===== src/rtl/comparator_searcher.sv =====
// Closed-loop binary-search initiator: drives a guess on valB and narrows [lo, hi]
// from the attached comparator's flags until equality or an inconsistent oracle.
module comparator_searcher #(
    parameter int unsigned WIDTH = 3
) (
    input  logic             clk,
    input  logic             rst,
    input  logic             start,
    input  logic             aGTb,
    input  logic             aLTb,
    input  logic             aEQb,
    output logic [WIDTH-1:0] valB,
    output logic             busy,
    output logic             done,
    output logic             error,
    output logic [WIDTH-1:0] result,
    output logic [3:0]       probes
);

    localparam int unsigned BW = WIDTH + 1;
    localparam logic [BW-1:0] HiInit = {1'b0, {WIDTH{1'b1}}};
    localparam logic [WIDTH-1:0] ValMax = {WIDTH{1'b1}};
    localparam logic [WIDTH-1:0] ValInit = {1'b0, {(WIDTH-1){1'b1}}};

    typedef enum logic [1:0] {StIdle, StProbe, StDone} state_e;

    state_e        state;
    logic [BW-1:0] lo, hi;
    logic [BW-1:0] lo_gt, hi_lt, mid_gt, mid_lt;
    logic          one_hot, probe_end, probe_err;
    logic          unused_mid_msb;

    always_comb begin
        one_hot = ({aGTb, aLTb, aEQb} == 3'b100) || ({aGTb, aLTb, aEQb} == 3'b010) ||
                  ({aGTb, aLTb, aEQb} == 3'b001);
        lo_gt   = {1'b0, valB} + BW'(1);
        hi_lt   = {1'b0, valB} - BW'(1);
        // lo + hi never exceeds 2^(WIDTH+1)-1, so the sum cannot overflow BW bits
        mid_gt  = (lo_gt + hi) >> 1;
        mid_lt  = (lo + hi_lt) >> 1;

        probe_end = 1'b0;
        probe_err = 1'b0;
        if (!one_hot) begin
            probe_end = 1'b1;
            probe_err = 1'b1;
        end else if (aEQb) begin
            probe_end = 1'b1;
        end else if (aGTb) begin
            if (valB == ValMax || lo_gt > hi) begin
                probe_end = 1'b1;
                probe_err = 1'b1;
            end
        end else begin
            if (valB == '0 || lo > hi_lt) begin
                probe_end = 1'b1;
                probe_err = 1'b1;
            end
        end
    end

    // mid is at most 2^WIDTH-1 after the shift; its top bit is always zero
    assign unused_mid_msb = mid_gt[BW-1] ^ mid_lt[BW-1];

    always_ff @(posedge clk) begin
        if (rst) begin
            state  <= StIdle;
            lo     <= '0;
            hi     <= '0;
            valB   <= '0;
            busy   <= 1'b0;
            done   <= 1'b0;
            error  <= 1'b0;
            result <= '0;
            probes <= '0;
        end else begin
            unique case (state)
                StIdle, StDone: begin
                    if (start) begin
                        state  <= StProbe;
                        lo     <= '0;
                        hi     <= HiInit;
                        valB   <= ValInit;
                        busy   <= 1'b1;
                        done   <= 1'b0;
                        error  <= 1'b0;
                        result <= '0;
                        probes <= '0;
                    end
                end
                StProbe: begin
                    probes <= probes + 4'd1;
                    if (one_hot && aEQb) begin
                        result <= valB;
                    end
                    if (one_hot && aGTb && valB != ValMax) begin
                        lo   <= lo_gt;
                        valB <= mid_gt[WIDTH-1:0];
                    end
                    if (one_hot && aLTb && valB != '0) begin
                        hi   <= hi_lt;
                        valB <= mid_lt[WIDTH-1:0];
                    end
                    if (probe_end) begin
                        state <= StDone;
                        busy  <= 1'b0;
                        done  <= 1'b1;
                        error <= probe_err;
                    end
                end
                default: begin
                    state <= StIdle;
                    busy  <= 1'b0;
                    done  <= 1'b0;
                end
            endcase
        end
    end

endmodule

===== config.mk =====
export PLATFORM = ihp-sg13g2
export DESIGN_NAME = comparator_searcher
export DESIGN_NICKNAME = d
export VERILOG_FILES = /design/src/rtl/comparator_searcher.sv
export SDC_FILE = /design/constraint.sdc
export NUM_CORES = 1
export LEC_CHECK = 0
export BUFFER_PORTS_ARGS = -buffer_cell sg13g2_buf_2
export CAP_MARGIN = 10
export CORE_MARGIN = 22
export CORE_UTILIZATION = 34
export DETAILED_ROUTE_END_ITERATION = 8
export SYNTH_ARGS = -nofsm -noshare
export SYNTH_HDL_FRONTEND = slang
export SYNTH_SLANG_ARGS = --single-unit

===== constraint.sdc =====
create_clock -name clk -period 1.4 [get_ports clk]
set_input_delay 0.28 -clock clk [delete_from_list [all_inputs] [get_ports clk]]
set_output_delay 0.28 -clock clk [all_outputs]
set_load 0.02 [all_outputs]

==> results of run 1 <==
[worst reg2reg max path, stage by stage (launching register included)]
cell and delay [ns]:
dfrbpq_1 0.27, buf_1 0.15, nor3_2 0.06, nor3_2 0.16
and2_1 0.22, buf_1 0.14, nand3b_1 0.10, a21oi_1 0.07
[synthesized netlist by cell type, types with 6 or more instances]
cell      count
a221oi_1      8
nor2b_1      11
dfrbpq_1     21
o21ai_1      14
nor3_1       11
nor2_1       17
nand2b_1      8
and2_1        8
a21oi_1      20
nand2_1      10
xnor2_1      11
nand3_1       9
a21o_1        6
inv_1        11
[state kept, by name (all words and copies together), names as in the netlist]
name and cells:
probes 4, lo 4, result 3, valB 3
state 1, error 1, hi 4, done 1
[per-layer routing]
layer / vias to the layer above / share of wire / global-route usage / routed length [µm]
Metal5: - / 0 / 0 / 0
Metal4: 0 / 0.018 / 0 / 99
Metal3: 30 / 0.44 / 0.06975 / 2424
Metal2: 665 / 0.54 / 0.1095 / 2984
Metal1: 812 / - / - / -
[cell usage in the layout (no fill, tap or decap), types with 11 or more instances in the layout]
master and count:
o21ai_1 14, buf_1 19, a21oi_1 20, nor3_1 11
buf_2 18, tiehi 21, dfrbpq_1 20, inv_1 14
xnor2_1 11, nor2b_1 11, nor2_1 16
[power by group through the flow]
stage	clock network [mW]	registers, mW	logic (mW)
2_1_floorplan	0	0.866	0.181
3_3_place_gp	0	0.866	0.233
3_5_place_dp	0	0.866	0.234
4_1_cts	0.299	0.855	0.236
5_1_grt	0.318	0.859	0.264
6_report	0.286	0.857	0.239
[worst max-delay path by stage]
| stage | endpoint | slack, ns | start | depth (start not counted) |
|---|---|---|---|---|
| floorplan | done | 0.22 | valB[0] | 8 |
| global placement | valB[2] | 0.16 | valB[0] | 7 |
| detailed placement | done | 0.13 | valB[1] | 7 |
| CTS | done | 0.10 | valB[1] | 7 |
| global route | done | 0.004 | valB[0] | 7 |
| finish | valB[2] | 0.12 | valB[0] | 7 |
[kinds of logic after synthesis]
| kind of cell | synth area share |
|---|---|
| other | 0.002537 |
| flip-flops | 0.3596 |
| AND/OR/NAND/NOR | 0.2892 |
| buffers and inverters | 0.07229 |
| AO/OA/AOI/OAI | 0.1877 |
| XOR/XNOR | 0.07610 |
| multiplexers | 0.01268 |
[timing repair]
item | 4_1_cts | 5_1_grt
endpoints found under the setup margin | 0 | 1
endpoints found under the hold margin | 0 | 0
gates resized for setup | 0 | 3
hold buffers | 0 | 0
[cell type report]
type | count | area, µm² | share of cell area
Clock inverter | 3 | 16.33 | 0.004994
Timing Repair Buffer | 38 | 315.7 | 0.09656
Sequential cell | 21 | 1031 | 0.3152
Inverter | 11 | 59.88 | 0.01831
Multi-Input combinational cell | 159 | 1622 | 0.4961
Tie cell | 21 | 152.4 | 0.04661
Clock buffer | 5 | 72.58 | 0.02220
[stage by stage]
step	util	cell area, µm²	hold slack (ns)	power [mW]	worst slack (ns)
5_1_grt	0.3952	3270	0.3316	1.441	0.003975
4_1_cts	0.3939	3259	0.3138	1.390	0.1030
6_report	0.3952	3270	0.3067	1.382	0.1160
3_3_place_gp	0.3831	3170	0.2972	1.099	0.1615
3_5_place_dp	0.3831	3170	0.3003	1.100	0.1258
2_1_floorplan	-	3006	0.3110	1.046	0.2224
==> metrics.txt, run 1 <==
worst-skew pair later-pin latency=roughly 0.2 ns; IO Count=19; RSZ-0062 raised after global routing=false; fmax=~780 MHz; max-fanout violation count=0; initial antenna violation count=0; Setup Skew=approximately 0.0031 ns; mapped cell area=2861 µm²; number of cells on the worst reg-to-reg path=7; Min-Delay Path Depth=2; CP max FO=8; Mapped Cells=~200; worst path required time=1.47 ns; Max VDD drop=approximately 0.0038 V; DR pass1 iterations=4; cell family with most CP delay=simple AND/OR/NAND/NOR gates; final wirelength=5.508 mm; crit end category=register; largest net degree at the start of global routing=9; final hold vios=0; TritonCTS Buffers=5; vias in the first global route=between 1,000 and 1,500; area grow syn2layout=14.27%; sw power=0.3053 mW; initial DRC count=61; Die H=between 100 and 150 µm; TAP cells=0; worst hold-check path type=reg2reg; Final Slew Violations=0; net switching share of the total power=0.2209; Placed Cells incl. Taps=250; clock-pin slew on the worst setup and hold paths=0.05 ns; Routability Congestion=0.4699; fraction of layout cells with a size suffix above 1=0.1163; postcts setup bufs=0; reg2reg start=valB[0]; starting density of the core=0.3458; Comb pwr share=0.173; Core Region=8274 µm²; Longest Clk Path Bufs=2; largest cells by area after synthesis=dfrbpq_1 (36%), a21oi_1 (6.3%), xnor2_1 (5.6%), o21ai_1 (4.4%), nor2_1 (4.3%); Routed WL per cell=21.35 µm; Antenna Cells=0; CP bufs+invs=2; reg-to-reg endpoint=valB[2]; Global Route Usage Sum=0.04356; CP max stage delay=0.27 ns; Routed Antenna Nets=0; crit path cell chain=buf_1 > nor3_2 > nor3_2 > and2_1 > buf_1 > nand3b_1 > a21oi_1; CTS tree=done; Synth area leader=dfrbpq_1; Synth cell types=32; die area=roughly 18,000 µm²; Worst path slowest cell=dfrbpq_1; Max Cap Viol=0; start-to-end type of the worst setup path=reg2reg; top-area cell type share of the netlist area=0.3596; H-tree levels=2; Vias/cell=5.841; IO Port Bufs=18; fraction of power consumed by sequential logic=0.620; # rows=24; P_leak=319.1 nW; Die Wd=135.7 µm; gr ovfl total=0; worst-margin pin slew=approximately 0.24 ns; power per cell area=422.8 nW/µm²; ratio of final minimum period to clock period=0.9172; DPL Wire Length=4.374 mm; Final TNS setup=0 ns; Avg Cell Area, Syn=14.10 µm²; yosys warns=1; via count=1,507; Hold Path Origin=result[2]; Root Buffer Master=buf_4; ys flop type=dfrbpq_1; drt drc=0; sequential area share after synthesis=0.3596; P_int=1.077 mW; critical path startpoint category=register; r2r setup slk=0.12 ns; slew margin rel.=0.9049; CTS sink cnt=21; first-pass GRT wire length=8.805 mm; final net count=approximately 260; Yosys reg bits=21; fin crit period=1.284 ns; Critical Path AT=1.36 ns; Clock Power Share=0.207; setup violators final=0; Worst Hold End=result[2]; fill count=554; final cell count without fillers=between 200 and 300; status=finished clean
Note: power is estimated with default switching activity, not from simulation.
==> inputs of run 2 (changes only) <==
--- a/config.mk
+++ b/config.mk
@@ -7,9 +7,12 @@
 export LEC_CHECK = 0
 export BUFFER_PORTS_ARGS = -buffer_cell sg13g2_buf_2
 export CAP_MARGIN = 10
+export CELL_PAD_IN_SITES_DETAIL_PLACEMENT = 0
+export CELL_PAD_IN_SITES_GLOBAL_PLACEMENT = 1
 export CORE_MARGIN = 22
 export CORE_UTILIZATION = 34
 export DETAILED_ROUTE_END_ITERATION = 8
+export PLACE_DENSITY_LB_ADDON = 0.1
 export SYNTH_ARGS = -nofsm -noshare
 export SYNTH_HDL_FRONTEND = slang
 export SYNTH_SLANG_ARGS = --single-unit
==> run 2 against run 1 <==
Compared with the run above: flip-flop and latch count is the same; global-route usage grew 0.33 points; power grew 0.58%; die area is the same; hold slack lost 0.024 ns; fmax shrank 1.5%; core utilization is essentially flat; clock power is essentially flat; count of clock-buffer cells in the layout is the same; critical endpoint is now done; largest cell class unchanged; highest routed layer unchanged.
==> metrics.txt, run 2 (synthesis gave the netlist of run 1 again) <==
status=finished clean; Routed WL per cell=approximately 24 µm; Die Wd=about 140 µm; Critical Path AT=1.36 ns; Worst path slowest cell=dfrbpq_2; Antenna Cells=0; Longest Clk Path Bufs=2; Setup Skew=0.005646 ns; Metal3 WL post-DR=2.756 mm; worst hold-check path type=in2reg; P_int=1.078 mW; P_leak=around 320 nW; IO Count=19; largest net degree at the start of global routing=9; WL Metal2=3.147 mm; slew margin rel.=0.8692; Max VDD drop=between 0.002 and 0.003 V; Placed Cells incl. Taps=between 200 and 250; Post-CTS Hold Buffers=0; worst setup path startpoint=valB[1]; power per cell area=425.1 nW/µm²; CP max FO=8; Die H=about 140 µm; start-to-end type of the worst setup path=reg2reg; fin crit period=1.304 ns; final wirelength=6.053 mm; initial antenna violation count=0; Clock Power Share=0.207; fraction of layout cells with a size suffix above 1=0.1406; reg2reg start=valB[1]; crit path cell chain=buf_4 > xnor2_1 > mux2_1 > nand2_1 > o21ai_1 > buf_2 > or2_1 > a221oi_1; r2r setup slk=0.1 ns; worst-skew pair later-pin latency=0.20 ns; Final Slew Violations=0; first-pass GRT wire length=9.252 mm; reg-to-reg endpoint=done; net switching share of the total power=0.2247; Comb pwr share=0.177; Global Route Usage Sum=0.04690; DPL Wire Length=4.669 mm; CTS tree=done; via count=approximately 1,500; gr ovfl total=0; Routability Congestion=a little under 0.5; biggest regs=hi (4), lo (4), probes (4); Top Layer Used=Metal4; area grow syn2layout=14.33%; commonest non-fill, non-tap cell in the layout=buf_2; crit end category=register; Critical Path Sink=done; max-fanout violation count=0; # rows=24; IO Port Bufs=18; Vias/cell=5.969; worst-margin pin slew=0.3279 ns; TAP cells=0; vias in the first global route=between 1,500 and 2,000; Root Buffer Master=buf_4; fmax=767.0 MHz; Pwr Total=1.391 mW; H-tree levels=2; drt drc=0; utilization after layout=0.3954; worst path required time=1.46 ns; critical path startpoint category=register; ratio of final minimum period to clock period=0.9313; CP max stage delay=0.23 ns; final hold slack=roughly 0.28 ns; fraction of power consumed by sequential logic=0.616; final cell count without fillers=256; Routed Antenna Nets=0; final hold vios=0; starting density of the core=0.3458; setup violators final=0; clock-pin slew on the worst setup and hold paths=0.05 ns; sw power=0.3124 mW; most frequent cells in the layout=buf_2 (22), tiehi (21), a21oi_1 (20), dfrbpq_1 (19), nor2_1 (16); initial DRC count=76; TritonCTS Buffers=5; CTS sink cnt=21; WL Metal4=~150 µm; number of cells on the worst reg-to-reg path=8; final net count=between 200 and 300; Core Region=8274 µm²; DR pass1 iterations=4; Max Cap Viol=0; die area=approximately 18,000 µm²
[run 2: cell types whose count changed in the layout (fill, tap and decap cells not counted)]
cell,before,now
dfrbpq_1,20,19
buf_4,6,7
dfrbpq_2,1,2
buf_2,18,22
buf_1,19,12
[run 2: per-layer routing]
layer	vias to the layer above	track usage
Metal5	-	0
Metal3	25	0.07645
Metal4	0	0
Metal2	699	0.1161
Metal1	804	-
[run 2: repair_timing]
action                     CTS  global route
setup endpoints to repair    0             7
setup buffers                0             1
gates resized for setup      0             5
[run 2: worst max-delay path: cells and delay by family, from the launching register on]
family | cells | cell delay [ns]
buffers and inverters | 2 | 0.24
AND/OR/NAND/NOR | 2 | 0.16
AO/OA/AOI/OAI | 2 | 0.20
XOR/XNOR | 1 | 0.13
multiplexers | 1 | 0.19
flip-flops | 1 | 0.23
[run 2: per-stage QoR]
step	instance area (µm²)	TNS (ns)	setup WS, ns
after floorplan	3006	0	0.2224
final	3271	0	0.09618
after CTS	3248	0	0.04311
after detailed placement	3159	0	0.06821
after global routing	3271	-0.01696	-0.01696
after global placement	3159	0	0.05804
[run 2: cell type report]
class / instances / area (µm²)
fillers: 563 / 5002
multi-input cells: 159 / 1622
flip-flops and latches: 21 / 1032
repair buffers: 36 / 315.7
tie cells: 21 / 152.4
clock buffers: 5 / 72.58
inverters: 11 / 59.88
clock inverters: 3 / 16.33
[run 2: worst min-delay path by stage]
stage                     startpoint         to  slack (ns)  cells after the start
after floorplan                lo[0]      lo[0]        0.31                      2
after global placement     result[2]  result[2]        0.30                      2
after detailed placement   result[2]  result[2]        0.30                      2
after CTS                        rst    valB[2]        0.27                      2
after global routing             rst      lo[1]        0.28                      2
final                            rst       done        0.28                      2
[run 2: power groups by stage]
stage / clock network, mW / registers (mW) / logic [mW]
after floorplan: 0 / 0.866 / 0.181
after global placement: 0 / 0.867 / 0.243
after detailed placement: 0 / 0.866 / 0.238
after CTS: 0.305 / 0.855 / 0.242
after global routing: 0.322 / 0.859 / 0.270
final: 0.287 / 0.857 / 0.246
==> inputs of run 3 (changes only) <==
--- a/config.mk
+++ b/config.mk
@@ -5,6 +5,7 @@
 export SDC_FILE = /design/constraint.sdc
 export NUM_CORES = 1
 export LEC_CHECK = 0
+export ABC_AREA = 1
 export BUFFER_PORTS_ARGS = -buffer_cell sg13g2_buf_2
 export CAP_MARGIN = 10
 export CELL_PAD_IN_SITES_DETAIL_PLACEMENT = 0
@@ -13,6 +14,7 @@
 export CORE_UTILIZATION = 34
 export DETAILED_ROUTE_END_ITERATION = 8
 export PLACE_DENSITY_LB_ADDON = 0.1
+export SKIP_CTS_REPAIR_TIMING = 1
 export SYNTH_ARGS = -nofsm -noshare
 export SYNTH_HDL_FRONTEND = slang
 export SYNTH_SLANG_ARGS = --single-unit
==> run 3 against run 2 <==
Compared with the run above: non-clock buffer count unchanged; critical path depth increased by 5; flip-flop and latch count unchanged; die area decreased by 6.8%; synthesized area decreased by 10%; power increased by 2.7%; critical endpoint unchanged; core utilization increased by 3.1 points; combinational power increased by 11%; cell area decreased by 5.9%; clock power about the same; via count decreased by 8.9%; global-route usage decreased by 0.46 points.
==> metrics.txt, run 3 <==
crit path cell chain=inv_1 > nand2_2 > xnor2_1 > nor2b_2 > nand2_1 > nand2_1 > nand2_1 > nand2_2 > nand2_2 > nand2_2 > nand2_2 > nand2b_2 > nor2b_2; worst path required time=1.47 ns; r2r setup slk=0.12 ns; Synth area leader=dfrbpq_1; TAP cells=0; Crit path top cell by count=nand2_2; setup violators final=0; IO Count=19; cell family with most CP delay=simple AND/OR/NAND/NOR gates; gr ovfl total=0; CTS tree=done; fraction of power consumed by sequential logic=0.609; Clock Power Share=0.200; register area=between 1000 and 1500 µm²; final hold vios=0; largest cells by area after synthesis=dfrbpq_1 (40%), nand2_1 (13%), a21oi_1 (8.1%), inv_1 (5.9%), o21ai_1 (4.9%); Mapped Cells=around 200; sw power=roughly 0.34 mW; Global Route Usage Sum=0.04235; Setup Skew=0.002986 ns; Final TNS setup=0 ns; commonest cells in the netlist=nand2_1 (45), inv_1 (28), a21oi_1 (23); largest net degree at the start of global routing=9; biggest regs=hi (4), lo (4), probes (4); Routed WL per cell=19.16 µm; Comb pwr share=0.191; clock-pin slew on the worst setup and hold paths=0.05 ns; Avg Cell Area, Syn=12.63 µm²; Routed Antenna Nets=0; top-area cell type share of the netlist area=0.3993; drt drc=0; worst-skew pair later-pin latency=~0.19 ns; WL Metal2=2.478 mm; most common cell in the netlist=nand2_1; via count=1,392; IO Port Bufs=18; status=finished clean; TritonCTS Buffers=5; ratio of final minimum period to clock period=0.9160; CP bufs+invs=1; start-to-end type of the worst setup path=reg2reg; crit end category=register; Routability Congestion=0.4993; most frequent cells in the layout=nand2_1 (44), inv_1 (31), a21oi_1 (23), tiehi (21), dfrbpq_1 (19); Max VDD drop=0.007668 V; net switching share of the total power=0.2362; P_leak=264.1 nW; slew margin rel.=0.9195; DPL Wire Length=4.100 mm; Critical Path AT=1.36 ns; Final Slew Violations=0; fraction of layout cells with a size suffix above 1=0.1591; Die H=roughly 130 µm; yosys warns=1; Vias/cell=about 5.3; # rows=22; power per cell area=463.9 nW/µm²; starting density of the core=0.3566; Max Cap Viol=0; worst hold-check path type=in2reg; area grow syn2layout=19.44%; P_int=1.090 mW; fin crit period=about 1.3 ns; initial antenna violation count=0; CTS sink cnt=21; first-pass GRT wire length=8.085 mm; ys flop type=dfrbpq_1; Root Buffer Master=buf_4; initial DRC count=40; CP max stage delay=0.23 ns; worst-margin pin slew=between 0.2 and 0.25 ns; DR pass1 iterations=6; final net count=269; die area=17,170 µm²; sequential area share after synthesis=0.3993; final wirelength=5.058 mm; footprint of the multi-input gates=between 1000 and 1500 µm²; WL Metal4=a little under 100 µm; H-tree levels=2; Die Wd=131.1 µm; vias in the first global route=1,450; RSZ-0062 raised after global routing=false; Yosys reg bits=21; max-fanout violation count=0; Core Region=between 7000 and 8000 µm²; Antenna Cells=0; Worst path slowest cell=dfrbpq_1; critical path startpoint category=register; CP max FO=5; fill count=488; mapped cell area=2576 µm²; Metal3 WL post-DR=2.482 mm; commonest non-fill, non-tap cell in the layout=nand2_1; fmax=779.8 MHz; Pwr Total=about 1.4 mW; Synth cell types=26; Longest Clk Path Bufs=2
## run 3: metrics by stage
stage | cells | setup WS, ns | hold slack, ns | area, µm² | util
detailed placement | 251 | 0.06706 | 0.2784 | 2934 | 0.4061
finish | 264 | 0.1175 | 0.2410 | 3077 | 0.4259
global route | 264 | 0.01373 | 0.2281 | 3077 | 0.4259
CTS | 259 | 0.03280 | 0.2338 | 3023 | 0.4184
global placement | 251 | 0.05719 | 0.2817 | 2934 | 0.4061
floorplan | 224 | 0.1138 | 0.2795 | 2722 | -
## run 3: layer usage
metal,vias to the layer above,track usage,part of all wire
Metal3,21,0.07614,0.49
Metal5,-,0,0
Metal1,766,-,-
Metal4,0,0,0.019
Metal2,605,0.09520,0.49
## run 3: area by class of cell
class,instances,share of cell area
Sequential cell,21,0.3355
Inverter,29,0.05189
Multi-Input combinational cell,149,0.4363
Tie cell,21,0.04953
Clock inverter,3,0.005307
Clock buffer,5,0.02358
Timing Repair Buffer,36,0.09788
## run 3: final timing paths
check,start,to,cells past startpoint
worst min register to register,error,error,2
worst max-delay path,valB[2],done,13
worst max register to register,valB[2],done,13
worst min-delay path,rst,valB[2],2
## run 3: power by group through the flow
stage          logic [mW]  registers (mW)  clock network [mW]
6_report            0.273           0.869               0.286
5_1_grt             0.307           0.871               0.327
4_1_cts             0.264           0.867               0.299
3_5_place_dp        0.261           0.878                   0
3_3_place_gp        0.267           0.878                   0
2_1_floorplan       0.186           0.883                   0
## run 3: worst register-to-register path, stage delays in order, from the launching register on
cell,delay [ns]
dfrbpq_1,0.23
inv_1,0.10
nand2_2,0.10
xnor2_1,0.11
nor2b_2,0.13
nand2_1,0.06
nand2_1,0.04
nand2_1,0.08
nand2_2,0.05
nand2_2,0.06
nand2_2,0.05
nand2_2,0.05
nand2b_2,0.03
nor2b_2,0.09
## run 3: kinds of logic after synthesis
| family | share of synthesized area |
|---|---|
| compound gates | 0.1500 |
| flops | 0.3993 |
| simple gates | 0.3289 |
| buf+inv | 0.07958 |
| xor+xnor | 0.03944 |
| other cells | 0.002817 |
